--- config.mk ---
export PLATFORM = asap7
export DESIGN_NAME = mem_access_stage
export DESIGN_NICKNAME = d
export VERILOG_FILES = /design/src/rtl/mem_access_stage.sv
export SDC_FILE = /design/constraint.sdc
export NUM_CORES = 1
export LEC_CHECK = 0
export BUFFER_PORTS_ARGS = -buffer_cell BUFx3_ASAP7_75t_R
export CAP_MARGIN = 15
export CELL_PAD_IN_SITES_DETAIL_PLACEMENT = 1
export CELL_PAD_IN_SITES_GLOBAL_PLACEMENT = 2
export CORE_UTILIZATION = 30
export CORNER = TC
export CTS_CLUSTER_SIZE = 30
export DETAILED_ROUTE_END_ITERATION = 12
export GPL_ROUTABILITY_DRIVEN = 0
export PLACE_DENSITY_LB_ADDON = 0.12
export SYNTH_ARGS = -nofsm -noshare
export SYNTH_HDL_FRONTEND = slang
export SYNTH_SLANG_ARGS = --single-unit
export TNS_END_PERCENT = 50
--- constraint.sdc ---
# times in ps, capacitances in fF
create_clock -name clk -period 1680 [get_ports clk]
set_input_delay 336 -clock clk [delete_from_list [all_inputs] [get_ports clk]]
set_output_delay 336 -clock clk [all_outputs]
set_load 2 [all_outputs]
--- src/rtl/mem_access_stage.sv ---
// MIPS MEM stage: maps byte-addressed loads/stores onto a word-addressed data memory.
// Sub-word stores are done as a two-cycle read-modify-write and hold upstream for one cycle.
module mem_access_stage #(
    parameter int ADDR_W = 6,
    parameter int DATA_W = 32
) (
    input  logic              clk,
    input  logic              rst,
    input  logic              ctrl_clk_mips,
    input  logic              i_valid,
    input  logic              i_mem_read,
    input  logic              i_mem_write,
    input  logic [1:0]        i_size,
    input  logic              i_unsigned,
    input  logic [31:0]       i_addr,
    input  logic [DATA_W-1:0] i_wdata,
    input  logic [4:0]        i_rd,
    input  logic              i_reg_write,
    output logic [ADDR_W-1:0] mem_addr,
    output logic [DATA_W-1:0] mem_wdata,
    output logic              mem_wr,
    output logic              mem_rd,
    input  logic [DATA_W-1:0] mem_rdata,
    output logic              o_stall,
    output logic              o_misalign,
    output logic              o_wb_valid,
    output logic              o_wb_reg_write,
    output logic [DATA_W-1:0] o_wb_data,
    output logic [4:0]        o_wb_rd
);
    typedef enum logic [0:0] {ST_IDLE, ST_RMW_WRITE} state_t;

    state_t              state_q, state_d;
    logic                wb_valid_q, wb_valid_d;
    logic                wb_reg_write_q, wb_reg_write_d;
    logic [DATA_W-1:0]   wb_data_q, wb_data_d;
    logic [4:0]          wb_rd_q, wb_rd_d;
    logic                misalign_q, misalign_d;
    logic [DATA_W-1:0]   rmw_word_q, rmw_word_d;
    logic [ADDR_W-1:0]   rmw_addr_q, rmw_addr_d;
    logic                rmw_byte_q, rmw_byte_d;
    logic [1:0]          rmw_off_q, rmw_off_d;
    logic [15:0]         rmw_wdata_q, rmw_wdata_d;

    logic              is_mem, is_load, is_byte, is_half, misalign;
    logic              rd_req, wr_req;
    logic [7:0]        ld_byte;
    logic [15:0]       ld_half;
    logic [DATA_W-1:0] load_data, merged;

    assign is_mem   = i_mem_read | i_mem_write;
    assign is_load  = i_mem_read & ~i_mem_write;
    assign is_byte  = (i_size == 2'b00);
    assign is_half  = (i_size == 2'b01);
    // Reserved size 11 falls into the word case.
    assign misalign = (is_half & i_addr[0]) | (~is_byte & ~is_half & (i_addr[1:0] != 2'b00));

    // Big-endian lane selection: offset 0 is the most significant byte.
    always_comb begin
        ld_byte = mem_rdata[31:24];
        case (i_addr[1:0])
            2'd0: ld_byte = mem_rdata[31:24];
            2'd1: ld_byte = mem_rdata[23:16];
            2'd2: ld_byte = mem_rdata[15:8];
            2'd3: ld_byte = mem_rdata[7:0];
            default: ld_byte = mem_rdata[31:24];
        endcase
        ld_half = i_addr[1] ? mem_rdata[15:0] : mem_rdata[31:16];
        if (is_byte)
            load_data = {{24{ld_byte[7] & ~i_unsigned}}, ld_byte};
        else if (is_half)
            load_data = {{16{ld_half[15] & ~i_unsigned}}, ld_half};
        else
            load_data = mem_rdata;
    end

    always_comb begin
        merged = rmw_word_q;
        if (rmw_byte_q) begin
            case (rmw_off_q)
                2'd0: merged[31:24] = rmw_wdata_q[7:0];
                2'd1: merged[23:16] = rmw_wdata_q[7:0];
                2'd2: merged[15:8]  = rmw_wdata_q[7:0];
                2'd3: merged[7:0]   = rmw_wdata_q[7:0];
                default: merged = rmw_word_q;
            endcase
        end else if (rmw_off_q[1]) begin
            merged[15:0] = rmw_wdata_q;
        end else begin
            merged[31:16] = rmw_wdata_q;
        end
    end

    // Strobes are gated by reset so an abort during RMW_WRITE never reaches memory.
    always_comb begin
        rd_req    = 1'b0;
        wr_req    = 1'b0;
        o_stall   = 1'b0;
        mem_addr  = i_addr[ADDR_W+1:2];
        mem_wdata = i_wdata;
        if (state_q == ST_RMW_WRITE) begin
            mem_addr  = rmw_addr_q;
            mem_wdata = merged;
            wr_req    = 1'b1;
        end else if (i_valid && is_mem && !misalign) begin
            if (i_mem_write) begin
                if (is_byte || is_half) begin
                    rd_req  = 1'b1;
                    o_stall = 1'b1;
                end else begin
                    wr_req = 1'b1;
                end
            end else begin
                rd_req = 1'b1;
            end
        end
        mem_rd = rd_req & ctrl_clk_mips & ~rst;
        mem_wr = wr_req & ctrl_clk_mips & ~rst;
    end

    always_comb begin
        state_d        = state_q;
        wb_valid_d     = wb_valid_q;
        wb_reg_write_d = wb_reg_write_q;
        wb_data_d      = wb_data_q;
        wb_rd_d        = wb_rd_q;
        misalign_d     = 1'b0;
        rmw_word_d     = rmw_word_q;
        rmw_addr_d     = rmw_addr_q;
        rmw_byte_d     = rmw_byte_q;
        rmw_off_d      = rmw_off_q;
        rmw_wdata_d    = rmw_wdata_q;
        if (state_q == ST_RMW_WRITE) begin
            state_d        = ST_IDLE;
            wb_valid_d     = 1'b1;
            wb_reg_write_d = 1'b0;
        end else if (!i_valid) begin
            wb_valid_d = 1'b0;
        end else if (is_mem && misalign) begin
            misalign_d     = 1'b1;
            wb_valid_d     = 1'b1;
            wb_reg_write_d = 1'b0;
            wb_data_d      = i_addr;
            wb_rd_d        = i_rd;
        end else if (i_mem_write && (is_byte || is_half)) begin
            state_d     = ST_RMW_WRITE;
            wb_valid_d  = 1'b0;
            rmw_word_d  = mem_rdata;
            rmw_addr_d  = i_addr[ADDR_W+1:2];
            rmw_byte_d  = is_byte;
            rmw_off_d   = i_addr[1:0];
            rmw_wdata_d = i_wdata[15:0];
        end else if (i_mem_write) begin
            wb_valid_d     = 1'b1;
            wb_reg_write_d = 1'b0;
            wb_data_d      = i_addr;
            wb_rd_d        = i_rd;
        end else begin
            wb_valid_d     = 1'b1;
            wb_reg_write_d = i_reg_write;
            wb_data_d      = is_load ? load_data : i_addr;
            wb_rd_d        = i_rd;
        end
    end

    always_ff @(posedge clk or posedge rst) begin
        if (rst) begin
            state_q        <= ST_IDLE;
            wb_valid_q     <= 1'b0;
            wb_reg_write_q <= 1'b0;
            wb_data_q      <= '0;
            wb_rd_q        <= '0;
            misalign_q     <= 1'b0;
            rmw_word_q     <= '0;
            rmw_addr_q     <= '0;
            rmw_byte_q     <= 1'b0;
            rmw_off_q      <= '0;
            rmw_wdata_q    <= '0;
        end else if (ctrl_clk_mips) begin
            state_q        <= state_d;
            wb_valid_q     <= wb_valid_d;
            wb_reg_write_q <= wb_reg_write_d;
            wb_data_q      <= wb_data_d;
            wb_rd_q        <= wb_rd_d;
            misalign_q     <= misalign_d;
            rmw_word_q     <= rmw_word_d;
            rmw_addr_q     <= rmw_addr_d;
            rmw_byte_q     <= rmw_byte_d;
            rmw_off_q      <= rmw_off_d;
            rmw_wdata_q    <= rmw_wdata_d;
        end
    end

    assign o_misalign     = misalign_q;
    assign o_wb_valid     = wb_valid_q;
    assign o_wb_reg_write = wb_reg_write_q;
    assign o_wb_data      = wb_data_q;
    assign o_wb_rd        = wb_rd_q;
endmodule

==> results of run 1 <==
## sequential cells by signal, indices dropped and copies added, names as in the netlist, 2 cells and up
name and count:
o_wb_data 32, rmw_word_q 32, rmw_wdata_q 16, rmw_addr_q 6
o_wb_rd 5, rmw_off_q 2
## cell usage in the layout (no fill, tap or decap), drive strengths merged, types with 7 or more instances in the layout
| cell type | instances |
|---|---|
| OA22 | 9 |
| NAND2 | 104 |
| OA21 | 131 |
| TIEHI | 98 |
| OA211 | 59 |
| AND2 | 7 |
| OR3 | 31 |
| DFFASRHQN | 98 |
| AO21 | 65 |
| AO22 | 10 |
| OAI21 | 13 |
| BUF | 210 |
| INV | 84 |
| AND3 | 17 |
| AO221 | 12 |
| OR2 | 14 |
## per-stage QoR
step                setup WS, ps  cell area [sq um]
finish                     801.2              118.4
global route               771.4              118.4
CTS                        799.8              118.4
detailed placement         801.8              116.5
global placement           806.3              116.5
floorplan                  615.9              100.8
## logic make-up after synthesis
kind of cell	after synthesis	synth area share
and+or+nand+nor	183	0.1746
other	1	0.0004530
AOI/OAI and AO/OA	309	0.3475
buffers and inverters	143	0.09272
DFF	98	0.3848
## layout make-up
class / count / area, sq um / area share
Tap cell: 132 / 3.849 / 0.03251
Clock buffer: 14 / 1.720 / 0.01453
Inverter: 82 / 3.645 / 0.03078
Sequential cell: 98 / 37.15 / 0.3138
Multi-Input combinational cell: 492 / 50.40 / 0.4257
Clock inverter: 2 / 0.2041 / 0.001724
Tie cell: 98 / 4.287 / 0.03620
Timing Repair Buffer: 196 / 17.15 / 0.1448
## power breakdown
group          switching, mW  internal, mW  total (mW)  leakage [nW]
clock                 0.0250        0.0194      0.0444          2.42
sequential            0.0122        0.0806      0.0928          18.2
combinational         0.0445        0.0518      0.0964          66.5
## routing by layer
layer / part of all wire / global-route usage
M7: 0 / 0
M6: 0 / 0
M5: 0.042 / 0.02448
M4: 0.087 / 0.03344
M3: 0.44 / 0.1620
M2: 0.43 / 0.2136
## final timing paths
kind	startpoint	end	slack (ps)	depth (start not counted)
max in group asynchronous	rst	o_wb_data[2]	1273	3
min reg2reg	o_wb_data[1]	o_wb_data[1]	57	1
min	o_wb_data[1]	o_wb_data[1]	57	1
max	i_size[1]	mem_rd	801	5
max reg2reg	state_q	rmw_word_q[14]	1154	6
min in group asynchronous	rst	rmw_wdata_q[13]	271	2
==> out/metrics.yaml, run 1 <==
pwr_density_cell_nw_per_um2: 1973
async_flop_share: 1.000
cp_max_fo: 26
grt_pass1_vias: 7226
numCtsBuffers: 9
cp_slowest_stage_delay_ps: 72
dp_hpwl_um: 2148
die-width_um: 19.94
leakage_nw: 87.09
cts.clk_slew.worst_paths_ps: 31
drive_gt1_frac: 0.4603
overflow: 0
wirelength_um: 2901
grt_pass1_wl_um: 4263
ctsRootBufferMaster: "BUFx4"
cpLargestDelayFamily: "simple AND/OR/NAND/NOR gates"
drcViolationCount: 0
max_cap_violations: 0
required_ps: 1344
crit_path_top_delay_cell: "NOR2x1"
placed_cells: 1098
fin_setup_tns_ps: 0
hold_viol_final: 0
min_period_ps: 878.8
synth_top_area_frac: 0.3848
track_usage: 0.08820
power.total_mw: 0.2336
yosysMostFrequentCell: "OA21x2"
die_h_um: 19.94
critical_path.startpoint_type: "input pin"
hold_path.class: "reg -> reg"
crit_path_end_kind: "output port"
ys_warn_count: 1
grt_max_degree: 75
fmax_mhz: 1138
postCtsHoldBufs: 0
syn_area_sq_um: 96.55
slew_headroom: 0.1976
netlist_instances: 734
netlist_top_cells_area: "DFFASRHQNx1 38%, OA21x2 14%, NAND2x1 9.2%"
yosysSeqAreaShare: 0.3848
wl_m3_um: 1271
path_cells: "BUFx3 > NOR2x1 > OR2x2 > AND3x1 > BUFx3"
avgSynthCellArea_sq_um: 0.1315
fillers: 2006
avgRoutedWirePerCell_um: 2.604
cts_sinks: 98
crit_arrival_ps: 543
instances_no_fill: 1114
synth_common_cells: "131 x OA21x2, 102 x NAND2x1, 98 x DFFASRHQNx1"
synth-seq-cells: 98
whs_ps: 57.25
design.core.area_sq_um: 318.5
row_count: 66
viasPerCell: 7.080
ant_nets: 0
cts_resized: 0
finalSetupViolations: 0
drtPass1Iterations: 3
ios: 192
htree_levels: 3
finalCoreUtilization: 0.3717
port_buffers: 191
rsz0062_at_grt: "false"
wl_m2_um: 1253
insertion_delay_ps: 68
cts_max_path_buffers: 2
yosysTopAreaCell: "DFFASRHQNx1"
period_share: 0.5231
cp.buffers_inverters: 2
crit_path_frequent_cell: "BUFx3"
finClkSkew_ps: 3.704
synth_cell_types: 36
yosys_most_used_dff: "DFFASRHQNx1"
cts_tree: "done"
drtIter0Drc: 183
slew_viol_final: 0
vdd_drop_max_uv: 410.6
num_antenna_cells: 0
num_vias: 7887
worst_slew_pin_slew_ps: 256.8
die-area_sq_um: 397.6
initial_core_util: 0.3031
status: "finished clean"
postCtsSetupRepairBufs: 0
path_class: "in -> out"
wl_m4_um: 252
area_growth_pct: 22.64
nets: 1088
Power figures use the tool's default switching activity.
==> run 2: changes to the inputs <==
--- a/config.mk
+++ b/config.mk
@@ -5,6 +5,7 @@
 export SDC_FILE = /design/constraint.sdc
 export NUM_CORES = 1
 export LEC_CHECK = 0
+export ABC_AREA = 1
 export BUFFER_PORTS_ARGS = -buffer_cell BUFx3_ASAP7_75t_R
 export CAP_MARGIN = 15
 export CELL_PAD_IN_SITES_DETAIL_PLACEMENT = 1
==> constraint.sdc (replaced) <==
# times in ps, capacitances in fF
create_clock -name clk -period 760 [get_ports clk]
set_input_delay 152 -clock clk [delete_from_list [all_inputs] [get_ports clk]]
set_output_delay 152 -clock clk [all_outputs]
set_load 2 [all_outputs]
==> out/metrics.yaml, run 2 <==
track_usage: 0.08513
path_class: "reg -> out"
crit_arrival_ps: 468
r2r_end: "rmw_word_q[20]"
worst_slew_pin_slew_ps: 224.8
initial_core_util: 0.3042
timing.final.ws_setup_ps: 139.6
yosysMostFrequentCell: "NOR2x1"
fin_setup_tns_ps: 0
hold_path.class: "reg -> reg"
htree_levels: 3
avgSynthCellArea_sq_um: 0.1209
dp_hpwl_um: 2526
instances_no_fill: 1353
num_vias: 9023
finClkSkew_ps: 4.877
netlist_instances: 961
num_antenna_cells: 0
power.total_mw: 0.5841
crit_path_top_delay_cell: "DFFASRHQNx1"
drive_gt1_frac: 0.2581
rsz0062_at_grt: "false"
cp_max_fo: 32
ant_nets: 0
status: "finished clean"
cts.clk_slew.worst_paths_ps: 31
fmax_mhz: 1612
final_common_cell: "BUFx3"
max_cap_violations: 0
port_buffers: 191
drtIter0Drc: 184
slew_headroom: 0.2975
grt_max_degree: 63
crit_path_end_kind: "output port"
synth-seq-cells: 98
async_flop_share: 1.000
yosysSeqAreaShare: 0.3196
critPathLaunch: "rmw_off_q[1]"
critical_path.startpoint_type: "flop"
min_period_ps: 620.4
hold_viol_final: 0
pwr_density_cell_nw_per_um2: 4234
yosysTopAreaCell: "DFFASRHQNx1"
cp_slowest_stage_delay_ps: 138
path_cells: "INVx1 > BUFx3 > NAND2x1 > AOI21x1 > OA21x2 > OAI21x1 > OAI21x1 > BUFx3"
slew_viol_final: 0
drcViolationCount: 0
period_share: 0.8164
die-area_sq_um: 470.2
overflow: 0
die-width_um: 21.68
leakage_nw: 93.76
synth_cell_types: 31
postCtsHoldBufs: 0
area_growth_pct: 18.69
cts_max_path_buffers: 2
r2r_slack_ps: 328
grt_pass1_vias: 8510
timing.rr.start: "state_q"
worst_r2r_path_depth: 6
numCtsBuffers: 9
cts_tree: "done"
cts_sinks: 98
die_h_um: 21.68
avgRoutedWirePerCell_um: 2.437
grt_pass1_wl_um: 5015
whs_path_depth: 1
finalSetupViolations: 0
netlist_top_cells_area: "DFFASRHQNx1 32%, NOR2x1 11%, AO21x1 10%"
synth_common_cells: "149 x NOR2x1, 134 x AO21x1, 117 x INVx1"
postCtsSetupRepairBufs: 0
placed_cells: 1337
most-common-layout-cells: "200 x BUFx3, 149 x NOR2x1, 134 x AO21x1, 115 x INVx1"
nets: 1315
insertion_delay_ps: 69
dp_slack_ps: 216.3
synth_top_area_frac: 0.3196
vdd_drop_max_uv: 1228
ios: 192
whs_ps: 56.81
drtPass1Iterations: 4
wirelength_um: 3297
row_count: 72
syn_area_sq_um: 116.2
crit_path_end: "mem_wdata[4]"
cts_resized: 0
required_ps: 608
yosys_most_used_dff: "DFFASRHQNx1"
viasPerCell: 6.669
ctsRootBufferMaster: "BUFx4"
ys_warn_count: 1
design.core.area_sq_um: 382.1
==> run 2: stage by stage <==
stage,util,cell area [sq um]
2_1_floorplan,-,120.5
3_3_place_gp,0.3572,136.5
3_5_place_dp,0.3572,136.5
4_1_cts,0.3610,138.0
5_1_grt,0.3610,138.0
6_report,0.3610,138.0
==> run 2: layout make-up <==
| class | instances | area (sq um) |
|---|---|---|
| timing repair buffer | 201 | 17.70 |
| sequential | 98 | 37.15 |
| tap | 144 | 4.199 |
| inverter | 122 | 5.468 |
| multi-input combinational | 674 | 67.68 |
| tie | 98 | 4.287 |
| clock buffer | 12 | 1.137 |
| clock inverter | 4 | 0.3353 |
| fill | 2454 | 244.2 |
==> run 2: cell families after synthesis <==
family	share of synthesized area
compound gates	0.3105
buf+inv	0.09772
flops	0.3196
other cells	0.0003763
simple gates	0.2718
==> run 2: critical path: cells and delay by family, from the launching register on <==
kind / cells / cell delay [ps]
DFF: 1 / 138
buffers and inverters: 3 / 98
and+or+nand+nor: 1 / 81
AOI/OAI and AO/OA: 4 / 73
==> run 2: worst min path at each step <==
stage / startpoint / end / slack, ps
6_report: o_wb_valid / o_wb_valid / 57
5_1_grt: o_wb_valid / o_wb_valid / 59
4_1_cts: o_wb_valid / o_wb_valid / 57
3_5_place_dp: o_wb_valid / o_wb_valid / 58
3_3_place_gp: o_wb_valid / o_wb_valid / 58
2_1_floorplan: o_wb_valid / o_wb_valid / 55
==> run 2: layer usage <==
layer | global-route usage | vias to the layer above | part of all wire | wire (um)
M1 | - | 3477 | - | -
M6 | 0 | 0 | 0 | 0
M3 | 0.1540 | 356 | 0.45 | 1469
M7 | 0 | - | 0 | 0
M5 | 0.02565 | 2 | 0.041 | 134
M2 | 0.2106 | 5076 | 0.45 | 1469
M4 | 0.02884 | 112 | 0.068 | 225
==> run 2: power breakdown <==
| part | total (mW) | switching [mW] | leakage, nW | internal (mW) |
|---|---|---|---|---|
| Clock | 0.0828 | 0.0549 | 1.66 | 0.0279 |
| Combinational | 0.282 | 0.150 | 75.0 | 0.132 |
| Sequential | 0.219 | 0.0400 | 17.1 | 0.179 |
==> run 3: changes to the inputs <==
==> constraint.sdc (replaced) <==
# times in ps, capacitances in fF
create_clock -name clk -period 590 [get_ports clk]
set_input_delay 118 -clock clk [delete_from_list [all_inputs] [get_ports clk]]
set_output_delay 118 -clock clk [all_outputs]
set_load 2 [all_outputs]
==> out/metrics.yaml, run 3 (synthesized netlist as in run 2, its figures left out) <==
avgRoutedWirePerCell_um: 2.435
critical_path.startpoint_type: "flop"
initial_core_util: 0.3042
die-width_um: 21.68
port_buffers: 191
hold_path.class: "in -> reg"
min_period_ps: 512.2
numCtsBuffers: 9
status: "finished clean"
num_vias: 9045
finalSetupViolations: 0
rsz0062_at_grt: "false"
cts_sinks: 98
pwr_density_cell_nw_per_um2: 5430
track_usage: 0.08604
final_common_cell: "BUFx3"
slew_viol_final: 0
cts_max_path_buffers: 2
grt_max_degree: 66
wirelength_um: 3312
overflow: 0
r2r_slack_ps: 200
fillers: 2434
postCtsSetupRepairBufs: 0
period_share: 0.8681
placed_area_sq_um: 137.2
whs_ps: 52.60
insertion_delay_ps: 69
instances_no_fill: 1360
hold_viol_final: 0
ctsRootBufferMaster: "BUFx4"
drcViolationCount: 0
row_count: 72
worst_slew_pin_slew_ps: 243.1
cts_tree: "done"
postCtsHoldBufs: 0
vdd_drop_max_uv: 1268
path_class: "reg -> out"
crit_arrival_ps: 394
fin_setup_tns_ps: 0
grt_pass1_wl_um: 5039
cts_resized: 0
slew_headroom: 0.2404
nets: 1322
leakage_nw: 95.01
drtIter0Drc: 175
die-area_sq_um: 470.2
cp_max_fo: 35
fmax_mhz: 1953
design.core.area_sq_um: 382.1
max_cap_violations: 0
grt_pass1_vias: 8640
final_cell_area_sq_um: 138.9
cts.clk_slew.worst_paths_ps: 33
dp_hpwl_um: 2538
crit_path_end_kind: "output port"
htree_levels: 3
finClkSkew_ps: 4.536
viasPerCell: 6.651
area_growth_pct: 19.49
most-common-layout-cells: "205 x BUFx3, 149 x NOR2x1, 134 x AO21x1, 115 x INVx1"
ant_nets: 0
placed_cells: 1344
ios: 192
die_h_um: 21.68
drive_gt1_frac: 0.2623
required_ps: 472
num_antenna_cells: 0
drtPass1Iterations: 3
run 3: worst max-delay path: stages (launching register included):
cell and delay (ps):
DFFASRHQNx1 65, BUFx3 59, NOR2x1 92, OAI21x1 27
AO21x1 24, AOI22x1 11, BUFx3 29
run 3: worst paths after layout:
path                               startpoint              to  cells past startpoint
worst max register to register        state_q  rmw_wdata_q[5]                      6
worst min-delay path            ctrl_clk_mips      o_wb_valid                      2
worst max-delay path             rmw_off_q[1]   mem_wdata[13]                      6
min in group asynchronous                 rst      o_wb_valid                      2
worst min register to register     o_wb_valid      o_wb_valid                      1
max in group asynchronous                 rst    o_wb_data[1]                      3
run 3: metrics by stage:
stage               setup WS (ps)  power [mW]  utilization
finish                      77.84      0.7541       0.3635
global route                53.29      0.7905       0.3635
CTS                         71.71      0.7623       0.3635
detailed placement          123.8      0.6541       0.3589
global placement            127.8      0.6525       0.3589
floorplan                   190.4      0.5671            -
run 3: final cells by class:
class                   count  area [sq um]  share of cell area
multi-input cells         674         67.68              0.4873
well taps                 144         4.199             0.03023
tie cells                  98         4.287             0.03086
clock buffers              11         1.064            0.007663
repair buffers            208         18.37              0.1323
inverters                 122         5.468             0.03937
clock inverters             5        0.6707            0.004829
flip-flops and latches     98         37.15              0.2675
run 3: report_power, final:
part / leakage [nW] / total [mW] / internal (mW) / switching (mW)
sequential: 17.1 / 0.279 / 0.231 / 0.0481
clock: 1.76 / 0.109 / 0.0357 / 0.0735
combinational: 76.1 / 0.366 / 0.169 / 0.197
run 3: routing by layer:
| metal | share of wire | routed length, um | vias to the layer above | global-route usage |
|---|---|---|---|---|
| M1 | - | - | 3491 | - |
| M7 | 0 | 0 | - | 0 |
| M6 | 0 | 0 | 0 | 0 |
| M3 | 0.44 | 1464 | 363 | 0.1562 |
| M5 | 0.044 | 146 | 0 | 0.02996 |
| M2 | 0.45 | 1485 | 5075 | 0.2119 |
| M4 | 0.065 | 216 | 116 | 0.02567 |
